<file path="src/rtl/siso_pkg.sv">
// Shared constants and stage-control codes for the siso shift-register family.
// The control code is decoded once at the top and broadcast to every stage.
package siso_pkg;

  localparam int SISO_DEFAULT_WIDTH = 6;
  localparam int SISO_MIN_WIDTH     = 2;
  localparam int SISO_MAX_WIDTH     = 64;

  typedef enum logic [1:0] {
    CTL_SHIFT = 2'b00,
    CTL_CLEAR = 2'b01,
    CTL_SET   = 2'b10
  } siso_ctl_e;

  // Clear wins over set when both active-low controls are asserted together.
  function automatic siso_ctl_e decode_ctl(input logic reset_n, input logic preset_n);
    siso_ctl_e ctl;
    if (!reset_n) begin
      ctl = CTL_CLEAR;
    end else if (!preset_n) begin
      ctl = CTL_SET;
    end else begin
      ctl = CTL_SHIFT;
    end
    return ctl;
  endfunction

endpackage

</file>
<file path="src/rtl/siso_stage.sv">
// One shift-register flop: synchronous clear, synchronous set, else load the
// serial input from the previous stage.
module siso_stage
  import siso_pkg::*;
(
  input  logic       clk,
  input  logic [1:0] ctl,
  input  logic       din,
  output logic       dout
);

  logic bit_reg;

  always_ff @(posedge clk) begin
    case (ctl)
      CTL_CLEAR: bit_reg <= 1'b0;
      CTL_SET:   bit_reg <= 1'b1;
      default:   bit_reg <= din;
    endcase
  end

  assign dout = bit_reg;

endmodule

</file>
<file path="src/rtl/siso_6bit.sv">
// Serial-in serial-out delay line of WIDTH stages with sync active-low clear/preset.
// Define SISO_PAR_OUT_EN to expose every stage on q_par.
module siso_6bit
  import siso_pkg::*;
#(
  parameter int WIDTH = SISO_DEFAULT_WIDTH
) (
  input  logic             clk,
  input  logic             reset,
  input  logic             preset,
  input  logic             d,
  output logic             q
`ifdef SISO_PAR_OUT_EN
  ,
  output logic [WIDTH-1:0] q_par
`endif
);

  siso_ctl_e        ctl_next;
  logic [1:0]       ctl_bus;
  logic [WIDTH-1:0] stage;
  logic [WIDTH-1:0] stage_in;

  always_comb begin
    ctl_next = decode_ctl(reset, preset);
  end

  assign ctl_bus = ctl_next;

  // stage[0] takes d; every later stage takes its predecessor.
  assign stage_in[0] = d;

  genvar gi;
  generate
    for (gi = 1; gi < WIDTH; gi++) begin : g_chain
      assign stage_in[gi] = stage[gi-1];
    end

    for (gi = 0; gi < WIDTH; gi++) begin : g_stage
      siso_stage u_stage (
        .clk  (clk),
        .ctl  (ctl_bus),
        .din  (stage_in[gi]),
        .dout (stage[gi])
      );
    end
  endgenerate

  assign q = stage[WIDTH-1];

`ifdef SISO_PAR_OUT_EN
  assign q_par = stage;
`endif

endmodule

</file>
<file path="config.mk">
export PLATFORM = asap7
export DESIGN_NAME = siso_6bit
export DESIGN_NICKNAME = d
export VERILOG_FILES = /design/src/rtl/siso_pkg.sv /design/src/rtl/siso_stage.sv /design/src/rtl/siso_6bit.sv
export SDC_FILE = /design/constraint.sdc
export NUM_CORES = 1
export LEC_CHECK = 0
export BUFFER_PORTS_ARGS = -buffer_cell BUFx3_ASAP7_75t_R
export CAP_MARGIN = 20
export CORE_AREA = 1 1 5.1 5.3
export CORNER = TC
export CTS_BUF_LIST = BUFx4_ASAP7_75t_R BUFx8_ASAP7_75t_R
export CTS_CLUSTER_SIZE = 8
export DETAILED_ROUTE_END_ITERATION = 12
export DIE_AREA = 0 0 6.1 6.3
export HOLD_SLACK_MARGIN = 5.0
export SYNTH_ARGS = -nofsm -noshare
export SYNTH_HDL_FRONTEND = slang
export SYNTH_SLANG_ARGS = --single-unit
</file>
<file path="constraint.sdc">
# times in ps, capacitances in fF
create_clock -name clk -period 80 [get_ports clk]
set_input_delay 4 -clock clk [delete_from_list [all_inputs] [get_ports clk]]
set_output_delay 4 -clock clk [all_outputs]
set_load 10 [all_outputs]
</file>
==> results of run 1 <==
## power breakdown
group / total (mW) / leakage (nW) / switching (mW) / internal, mW
Clock: 0.0978 / 0.358 / 0.0311 / 0.0667
Sequential: 0.0969 / 1.38 / 0.00295 / 0.0940
Combinational: 0.0255 / 1.58 / 0.0128 / 0.0126
## worst max-delay path: stages (launching register included)
cell	delay, ps
DFFHQNx1	55
INVx3	10
BUFx6f	22
## kinds of logic (layout without fill, tap and decap cells)
logic type	after synthesis	in the layout	share of synthesized area [%]
buf+inv	4	16	11.6
compound gates	6	6	24.9
flops	6	6	63.5
## area by class of cell
class | instances | area share (%)
tap | 30 | 18.8
clock buffer | 3 | 6.56
timing repair buffer | 10 | 18.1
multi-input combinational | 6 | 14.7
inverter | 3 | 4.38
sequential | 6 | 37.5
## through the flow
stage / cell area, µm² / util (%) / hold slack, ps / worst slack [ps] / std cells
2_1_floorplan: 2.78 / - / 7.09 / -0.0657 / 16
3_3_place_gp: 3.86 / 23.6 / 25.0 / -14.2 / 49
3_5_place_dp: 3.86 / 23.6 / 25.5 / -14.2 / 49
4_1_cts: 4.67 / 28.4 / 15.7 / -57.0 / 58
5_1_grt: 4.67 / 28.4 / 17.0 / -59.6 / 58
6_report: 4.67 / 28.4 / 16.0 / -57.0 / 58
## timing repair
item	4_1_cts	5_1_grt
endpoints found under the setup margin	1	1
gates resized for setup	2	0
endpoints found under the hold margin	6	0
hold buffers	6	0
## worst min-delay path by stage
stage / endpoint / slack, ps
6_report: g_stage[0].u_stage.dout / 16
5_1_grt: g_stage[0].u_stage.dout / 17
4_1_cts: g_stage[5].u_stage.dout / 16
3_5_place_dp: g_stage[0].u_stage.dout / 26
3_3_place_gp: g_stage[0].u_stage.dout / 25
2_1_floorplan: g_stage[0].u_stage.dout / 7
## cells in the mapped netlist
master	n
BUFx6f	1
OA21x2	1
INVx1	1
AOI21x1	5
INVx2	1
INVx3	1
DFFHQNx1	6
## per-layer routing
layer / vias up / global-route usage, % / share of wire [%]
M1: 74 / - / -
M3: 11 / 3.01 / 45
M7: - / 0 / 0
M5: 0 / 0.326 / 0
M2: 84 / 2.87 / 40
M4: 0 / 2.64 / 13
M6: 0 / 0 / 0
==> results.md, run 1 <==
Timing:
- The setup slack of the critical path after layout is -57.0 ps.
- The pin slew with the least headroom to its limit is 31.2 ps.
- In this run the tightest slew margin relative to its limit is approximately nine tenths.
- Setup repair after global routing could not meet its margin everywhere.
- The final clock period utilization by the worst path is 171%.
- The clock arrives with 0.898 ps of skew.
- The final total negative setup slack is -57.0 ps.
- Setup violations remaining at the end of the flow were counted as 1.
- The achievable clock frequency is between 7 and 8 GHz.
- The clock period minus worst slack is around 140 ps.
- The count of final hold-check violations is 0.
- The number of slew-limit violations in the final report is 0.

Final layout:
- The library cells used most frequently in the layout, excluding fill and tap cells, are 6 x DFFHQNx1, 6 x BUFx2, 5 x AOI21x1.
- After filler insertion, the fill cell instance count of the layout stands at 71.
- The number of antenna diodes in the final layout is 0.
- In the final layout, the multi-input gates occupy between 0.6 and 0.7 µm².
- The net count of the finished layout is 34.
- The area growth from synthesis to layout is 69.3%.
- The share of final-layout standard cells stronger than drive strength 1 is 60.7%.
- The flip-flop count of the largest register after layout is 6.
- The area used by sequential logic in the layout is 1.75 µm².

Run status:
- The checks that failed: setup timing.
- The flow ran to the end, but the final reports show violations.

Die:
- In this run the core area contains 15 standard-cell rows.
- The initial core utilization is 16.8%.
- Pin placement for this block handled 5 I/O pins.
- The die is 6.10 µm wide.
- The overall die height is 6.30 µm.
- The full die area is around 38 µm².
- After floorplanning, the core was sized to cover 16.4 µm².

Worst hold path:
- The depth of the worst hold-timing path is 4.
- The source of the worst hold timing path is d.
- The min-delay analysis places its worst path in the category in2reg.

Flow run:
- Max-cap violations in this run came to 0.

Worst setup path:
- The length in cells of the worst reg-to-reg path is 1.
- The launch point of the critical path is g_stage[5].u_stage.dout.
- For the worst setup path, the data arrival time is approximately 130 ps.
- The capturing element type of the critical path is an output pin.
- For the worst setup path, the data required time is 76 ps.
- In this run the critical register-to-register path is launched from g_stage[3].u_stage.dout.
- STA classifies the critical path startpoint as a flop.
- The largest fanout on the critical path is 1.
- Setup slack on the worst reg-to-reg path comes out at 2 ps.
- The timing endpoint of the critical path is q.
- The classification of the worst setup path is reg2out.
- The capture point of the worst reg-to-reg path is g_stage[4].u_stage.dout.

GRT:
- The wire length of the first global-routing pass is around 76 µm.
- The total routing usage reported by global routing is 1.75%.
- The number of global-route vias before repair came to roughly 180.
- The maximum number of pins on one net before global-route repair is 6.
- The total congestion overflow is 0.

Synth:
- The area of the mapped netlist is 2.76 µm².
- Synthesis produced a netlist with a net count of 20.
- Averaged over all synthesized cells, the footprint is 0.172 µm².
- The count of unique library cells instantiated by Yosys is 7.
- By area the synthesized netlist is led by DFFHQNx1 63%, AOI21x1 21%, BUFx6f 5.3%, OA21x2 3.7%, INVx3 2.6%.
- Summed over all instances, the cell type with the most area after synthesis is DFFHQNx1.
- The synthesized design contains 6 register bits.
- The number of warnings reported in the yosys synthesis log is 1.
- The portion of synthesized cell area occupied by the leading cell type is 63.5%.
- Summing the sequential cell areas from Yosys gives between 60% and 70% of the chip area.
- The cell count after synthesis came out at 16.

Drt:
- For this run, the detailed router's first-pass iteration total came to 1.
- The routed design uses 5 µm of M4 wire.
- The M3 wirelength from detailed routing is 18 µm.
- The routed layout has between 150 and 200 vias.
- The violation count after the first detailed-route iteration is 0.
- In the routed design, unresolved DRC markers number 0.
- Dividing the detail-routed wire length by the instance count gives 0.690 µm.
- The total routed wire length on the M2 layer is 16 µm.
- The number of vias per cell is 2.91.
- The total detailed-routing wirelength is 40 µm.
- The count of nets left with antenna violations after detail routing is 0.

Clock network:
- CTS built an H-tree with a depth of 1.
- The clock passes through at most 2 buffers.
- The clock transition at the registers of the reported paths is 11 ps.
- Clock latency on the worst-skew pair, taken at its later pin, is roughly 45 ps.
- TritonCTS built the clock tree.
- The clock net in this run drives a total of 6 sinks.
- Clock tree synthesis inserted a total of 3 buffers.
- The root buffer cell chosen for the clock tree is BUFx4.
- In this run the post-CTS setup repair buffer count came out at 0.

Place:
- The count of buffers inserted at the top-level ports is 4.
- Once detailed placement completed, the half-perimeter wirelength came to 28.7 µm.
- The global placer's final weighted congestion is 0.501.

Pwr:
- The maximum vdd drop is 9.76 mV.
- Power spread over the standard cell area amounts to approximately 47,000 mW/mm².
- Summing internal, switching and leakage power gives 0.220 mW.
- The leakage component of the power is 3.32 nW.
Note: power is estimated with default switching activity, not from simulation.
==> run 2: changes to the inputs <==
--- a/config.mk
+++ b/config.mk
@@ -14,6 +14,8 @@
 export DETAILED_ROUTE_END_ITERATION = 12
 export DIE_AREA = 0 0 6.1 6.3
 export HOLD_SLACK_MARGIN = 5.0
+export PLACE_DENSITY = 0.41
+export SKIP_LAST_GASP = 1
 export SYNTH_ARGS = -nofsm -noshare
 export SYNTH_HDL_FRONTEND = slang
 export SYNTH_SLANG_ARGS = --single-unit
==> run 2 against run 1 <==
  * The flow still finishes with violations (setup timing)
  * Sequential cell count stayed put
  * Wire length is 10% lower
  * Maximum frequency is 0.37% higher
  * Worst hold slack worse by 0.30 ps
  * Final cell count stayed put
  * Critical path depth stayed put
  * First-iteration DRC count stayed put
  * Clock-buffer cell count stayed put
  * Critical path type unchanged
  * Largest power group unchanged
==> results.md, run 2 (synthesis gave the netlist of run 1 again) <==
Worst setup path:
- In this run the critical register-to-register path is launched from g_stage[0].u_stage.dout.
- The worst register-to-register path ends at g_stage[1].u_stage.dout.
- The classification of the worst setup path is reg2out.
- The worst setup path is captured at an output pin.
- Among all stages on the critical path, the largest delay is contributed by DFFHQNx1.
- The stage delay of the slowest cell on the critical path came to 55 ps (about the same).
- The largest fanout on the critical path is 1 (unchanged).
- The launch point of the critical path is g_stage[5].u_stage.dout.
- The length in cells of the worst reg-to-reg path was 1 (unchanged).
- Traced cell by cell, the critical path runs through INVx3, BUFx6f.
- The critical path startpoint category is a flop.
- The endpoint arrival time on the critical path is 132 ps (about the same).
- The required arrival time at the worst endpoint was 76 ps (about the same).
- The setup slack of the worst register-to-register path is 3 ps (about the same).

Drt:
- The wire length per cell is 0.621 µm (-10%).
- The total routed wire length on the M2 layer is 13 µm (-19%).
- The count of nets left with antenna violations after detail routing came to 0 (unchanged).
- The number of remaining DRC errors came to 0 (unchanged).
- The M4 wire length was 7 µm (+40%).
- The routed via count is 162 (-4.1%).
- The number of search-and-repair iterations in the first detailed-routing pass is 1 (unchanged).
- The number of vias per cell is 2.79 (-4.1%).
- The M3 wirelength from detailed routing is 15 µm (-17%).
- The violation count after the first detailed-route iteration is 0 (unchanged).
- The total detailed-routing wirelength was 36 µm (-10%).

GRT:
- The total routing usage reported by global routing is 1.71% (-0.039 points).
- The wire length of the first global-routing pass is 71 µm (-6.6%).
- The number of global-route vias before repair is 171 (-3.4%).
- The maximum number of pins on one net before global-route repair came to 6 (unchanged).
- The total congestion overflow came to 0 (unchanged).

Final layout:
- The flip-flop count of the largest register after layout is 6 (unchanged).
- The final cell count without fillers is 58 (unchanged).
- The net count of the finished layout is 34 (unchanged).
- The library cells used most frequently in the layout, excluding fill and tap cells, are 6 x DFFHQNx1, 6 x BUFx2, 5 x AOI21x1.
- The relative area change from synthesis to final layout was 69.3% (unchanged).
- The design area was 4.67 µm² (unchanged).
- The antenna cell count is 0 (unchanged).
- The share of final-layout standard cells stronger than drive strength 1 is 60.7% (unchanged).
- The final core utilization is 28.4% (unchanged).

Pwr:
- The total power is 0.220 mW (-0.30%).
- The total power density per cell area is 47,100 mW/mm² (-0.30%).
- The leakage component of the power is 3.32 nW (unchanged).
- The maximum vdd drop was 7.18 mV (-26%).

Clock network:
- The root buffer selected by CTS is BUFx4.
- The total clock sinks is 6 (unchanged).
- The clock latency of the later-clocked register in the worst-skew pair is 45 ps (about the same).
- The clock buffer count from CTS was 3 (unchanged).
- The clock transition at the registers of the reported paths is 11 ps (about the same).
- The maximum number of buffers from clock root to sink was 2 (unchanged).
- The H-tree depth is 1 (unchanged).
- The CTS tree is built.
- The total setup buffers inserted after CTS is 0 (unchanged).

Die:
- The overall die height is 6.30 µm (unchanged).
- The number of standard-cell rows in the floorplan was 15 (unchanged).
- The horizontal die dimension is 6.10 µm (unchanged).
- The initial core utilization is 16.8% (unchanged).
- The full die area was 38.4 µm² (unchanged).
- The floorplan core area came to 16.4 µm² (unchanged).
- The top-level port count is 5 (unchanged).

Run status:
- The checks that failed: setup timing.
- The run finished, with violations left.

Timing:
- The final clock period utilization by the worst path was 171% (-0.62 points).
- The pin slew with the least headroom to its limit is 31.0 ps (-0.223 ps).
- The number of endpoints failing setup at the final stage is 1 (unchanged).
- The clock tree skew after final layout is 0.842 ps (-0.0562 ps).
- The achievable clock frequency is 7.33 GHz (+0.37%).
- The count of final hold-check violations is 0 (unchanged).
- The worst slack on hold paths came to 15.7 ps (-0.300 ps).
- The setup slack of the critical path after layout is -56.5 ps (+0.499 ps).
- Setup repair after global routing could not meet its margin everywhere.
- The worst-case headroom to the max-slew limit was 90.3% (about the same).
- The clock period minus worst slack is 136 ps (-0.499 ps).
- The number of slew-limit violations in the final report is 0 (unchanged).
- The final total negative setup slack is -56.5 ps (+0.499 ps).

Worst hold path:
- The source of the worst hold timing path is preset.
- The worst hold path belongs to the class in2reg.
- The depth of the worst hold-timing path is 4 (unchanged).
- The worst hold path terminates at g_stage[2].u_stage.dout.

Place:
- The worst slack at placement is -14.2 ps (+0.0617 ps).
- The count of buffers inserted at the top-level ports is 4 (unchanged).
- The cell count after placement was 49 (unchanged).
- The global placer's final weighted congestion is 0.460 (-8.2%).
- The placed wire-length estimate is 25.5 µm (-11%).
- The total placed instance area is 3.86 µm² (unchanged).

Flow run:
- The max-cap violation count is 0 (unchanged).
-- run 2: metal layers --
layer	share of wire, %	GRT usage (%)	vias up
M3	42	2.36	8
M2	36	2.66	77
M7	0	0	-
M5	0	0.653	0
M4	19	3.21	3
M1	-	-	74
M6	0	0	0
-- run 2: area by class of cell --
cell class,count,area [µm²]
Clock buffer,3,0.306
Fill cell,76,11.7
Inverter,3,0.204
Multi-Input combinational cell,6,0.685
Sequential cell,6,1.75
Tap cell,30,0.875
Timing Repair Buffer,10,0.846
-- run 2: timing repair --
item / CTS / global route
hold buffers: 6 / 0
resized for setup: 2 / 0
pin swaps: 0 / 0
endpoints found under the hold margin: 6 / 0
setup endpoints to repair: 1 / 1
gates cloned: 0 / 0
-- run 2: worst max-delay path: cells and delay by family (launching register included) --
kind	cells	cell delay (ps)
flip-flops	1	55
buffers and inverters	2	32
-- run 2: report_power, final --
group | switching, mW | total [mW] | internal (mW)
clock network | 0.0305 | 0.0972 | 0.0667
registers | 0.00288 | 0.0969 | 0.0940
logic | 0.0128 | 0.0255 | 0.0126
-- run 2: how the worst max path moves through the flow --
stage,to,cells after the start
2_1_floorplan,q,1
3_3_place_gp,q,2
3_5_place_dp,q,2
4_1_cts,q,2
5_1_grt,q,2
6_report,q,2
==> run 3: changes to the inputs <==
--- a/config.mk
+++ b/config.mk
@@ -15,6 +15,7 @@
 export DIE_AREA = 0 0 6.1 6.3
 export HOLD_SLACK_MARGIN = 5.0
 export PLACE_DENSITY = 0.41
+export REMOVE_ABC_BUFFERS = 1
 export SKIP_LAST_GASP = 1
 export SYNTH_ARGS = -nofsm -noshare
 export SYNTH_HDL_FRONTEND = slang
==> run 3 against run 2 <==
  * The flow still finishes with violations (setup timing)
  * Cell area shrank 0.63%
  * Final cell count unchanged
  * Wire length is 2.8% lower
  * Sequential share of layout area is 0.24 points higher
  * Clock-buffer cell count is the same
  * Maximum frequency rose by 2.4%
  * Sequential cell count is the same
  * Clock power decreased by 2%
  * Power down 1.0%
  * Critical endpoint unchanged
  * Largest cell class unchanged
  * Largest power group is now registers
==> results.md, run 3 (synthesis gave the netlist of run 1 again) <==
Run status:
- The run finished, with violations left.
- The checks that failed: setup timing.

Drt:
- The number of search-and-repair iterations in the first detailed-routing pass is 2 (+1).
- The total detailed-routing wirelength is 35 µm (-2.8%).
- The violation count after the first detailed-route iteration came to 2 (+2).
- The count of nets left with antenna violations after detail routing is 0 (unchanged).
- The number of vias per cell is 2.86 (+2.5%).
- The routed via count is 166 (+2.5%).
- The number of remaining DRC errors came to 0 (unchanged).
- The wire length per cell is 0.603 µm (-2.8%).

GRT:
- The maximum number of pins on one net before global-route repair is 6 (unchanged).
- The wire length of the first global-routing pass was 68 µm (-4.2%).
- The total routing usage reported by global routing was 1.71% (about the same).
- The total congestion overflow is 0 (unchanged).
- The number of global-route vias before repair came to 177 (+3.5%).

Final layout:
- The antenna cell count came to 0 (unchanged).
- The relative area change from synthesis to final layout is 68.2%.
- The flip-flop count of the largest register after layout is 6 (unchanged).
- The final cell count without fillers is 58 (unchanged).
- The final core utilization is 28.3% (-0.18 points).
- The share of final-layout standard cells stronger than drive strength 1 is 57.1% (-3.6 points).
- The library cells used most frequently in the layout, excluding fill and tap cells, are 6 x DFFHQNx1, 6 x BUFx2, 5 x AOI21x1.
- The design area came to 4.64 µm² (-0.63%).
- The net count of the finished layout came to 34 (unchanged).

Clock network:
- The clock transition at the registers of the reported paths is 11 ps (about the same).
- The H-tree depth is 1 (unchanged).
- The CTS tree is built.
- The maximum number of buffers from clock root to sink is 2 (unchanged).
- The total clock sinks is 6 (unchanged).
- The cell sitting at the root of the clock tree is a BUFx4.
- The clock buffer count from CTS is 3 (unchanged).
- The clock latency of the later-clocked register in the worst-skew pair came to 44 ps (about the same).

Die:
- The floorplan core area was 16.4 µm² (unchanged).
- The overall die height was 6.30 µm (unchanged).
- The initial core utilization is 16.8% (unchanged).
- The horizontal die dimension came to 6.10 µm (unchanged).
- The full die area came to 38.4 µm² (unchanged).
- The number of standard-cell rows in the floorplan is 15 (unchanged).
- The top-level port count is 5 (unchanged).

Worst hold path:
- The startpoint identified for the worst hold timing path is preset.
- The worst hold path belongs to the class in2reg.

Timing:
- The setup slack of the critical path after layout is -53.3 ps (+3.21 ps).
- The final clock period utilization by the worst path is 167% (-4.0 points).
- The worst-case headroom to the max-slew limit was 90.5% (+0.18 points).
- The clock tree skew after final layout was 0.548 ps (-0.294 ps).
- The achievable clock frequency is 7.50 GHz (+2.4%).
- The number of slew-limit violations in the final report came to 0 (unchanged).
- Setup repair after global routing could not meet its margin everywhere.
- The number of endpoints failing setup at the final stage is 1 (unchanged).
- The pin slew with the least headroom to its limit is 30.4 ps (-0.566 ps).
- The count of final hold-check violations is 0 (unchanged).
- The clock period minus worst slack is 133 ps (-3.21 ps).

Place:
- The placed wire-length estimate is 24.3 µm (-4.7%).
- The cell count after placement came to 49 (unchanged).
- The total placed instance area is 3.83 µm² (-0.75%).
- The count of buffers inserted at the top-level ports came to 4 (unchanged).
- The global placer's final weighted congestion came to 0.466 (+1.3%).

Worst setup path:
- The required arrival time at the worst endpoint is 76 ps (about the same).
- The launch point of the critical path is g_stage[5].u_stage.dout.
- STA classifies the critical path endpoint as an output pin.
- The worst setup path is of the reg2out kind.
- The endpoint arrival time on the critical path is 129 ps (-3 ps).
- The largest fanout on the critical path is 1 (unchanged).
- The critical path startpoint category is a flop.
- The startpoint identified for the worst register-to-register timing path is g_stage[0].u_stage.dout.

Pwr:
- The leakage component of the power came to 3.26 nW (-1.7%).
- The maximum vdd drop is 9.86 mV (+37%).
- The total power density per cell area is 46,900 mW/mm² (-0.40%).

Flow run:
- The max-cap violation count was 0 (unchanged).
-- run 3: repair_timing --
action,CTS,global route
hold endpoints to repair,6,0
setup endpoints to repair,1,1
setup buffers,0,0
resized for setup,2,0
hold buffers,6,0
-- run 3: critical path, stage by stage (launching register included) --
cell and delay [ps]:
DFFHQNx1 47, INVx1 13, BUFx6f 24
-- run 3: where the power goes --
part / switching [mW] / internal [mW] / leakage, nW
logic: 0.0127 / 0.0124 / 1.53
clock network: 0.0290 / 0.0667 / 0.358
registers: 0.00245 / 0.0940 / 1.38
-- run 3: final timing paths --
check        slack, ps  cells after the start                       to
max                -53                      2                        q
min                 14                      4  g_stage[5].u_stage.dout
max reg2reg          4                      1  g_stage[1].u_stage.dout
min reg2reg         48                      1  g_stage[3].u_stage.dout
-- run 3: stage by stage --
| step | TNS (ps) | hold slack (ps) | setup WS [ps] | total power, mW |
|---|---|---|---|---|
| floorplan | -15.3 | 0.717 | -15.2 | 0.109 |
| global placement | -14.6 | 25.1 | -8.35 | 0.117 |
| detailed placement | -16.6 | 25.5 | -8.72 | 0.117 |
| CTS | -53.9 | 13.8 | -53.9 | 0.219 |
| global route | -56.1 | 16.2 | -56.1 | 0.223 |
| finish | -53.3 | 14.0 | -53.3 | 0.217 |
-- run 3: layout make-up --
cell class                      instances  area, µm²
Multi-Input combinational cell          6      0.685
Fill cell                              81       11.8
Timing Repair Buffer                   10      0.846
Inverter                                3      0.175
Sequential cell                         6       1.75
Clock buffer                            3      0.306
Tap cell                               30      0.875
-- run 3: layer usage --
layer / up-vias / wire (µm) / GRT usage (%)
M7: - / 0 / 0
M6: 0 / 0 / 0
M5: 0 / 1 / 1.31
M4: 2 / 6 / 2.87
M3: 8 / 14 / 2.20
M2: 82 / 12 / 2.56
M1: 74 / - / -
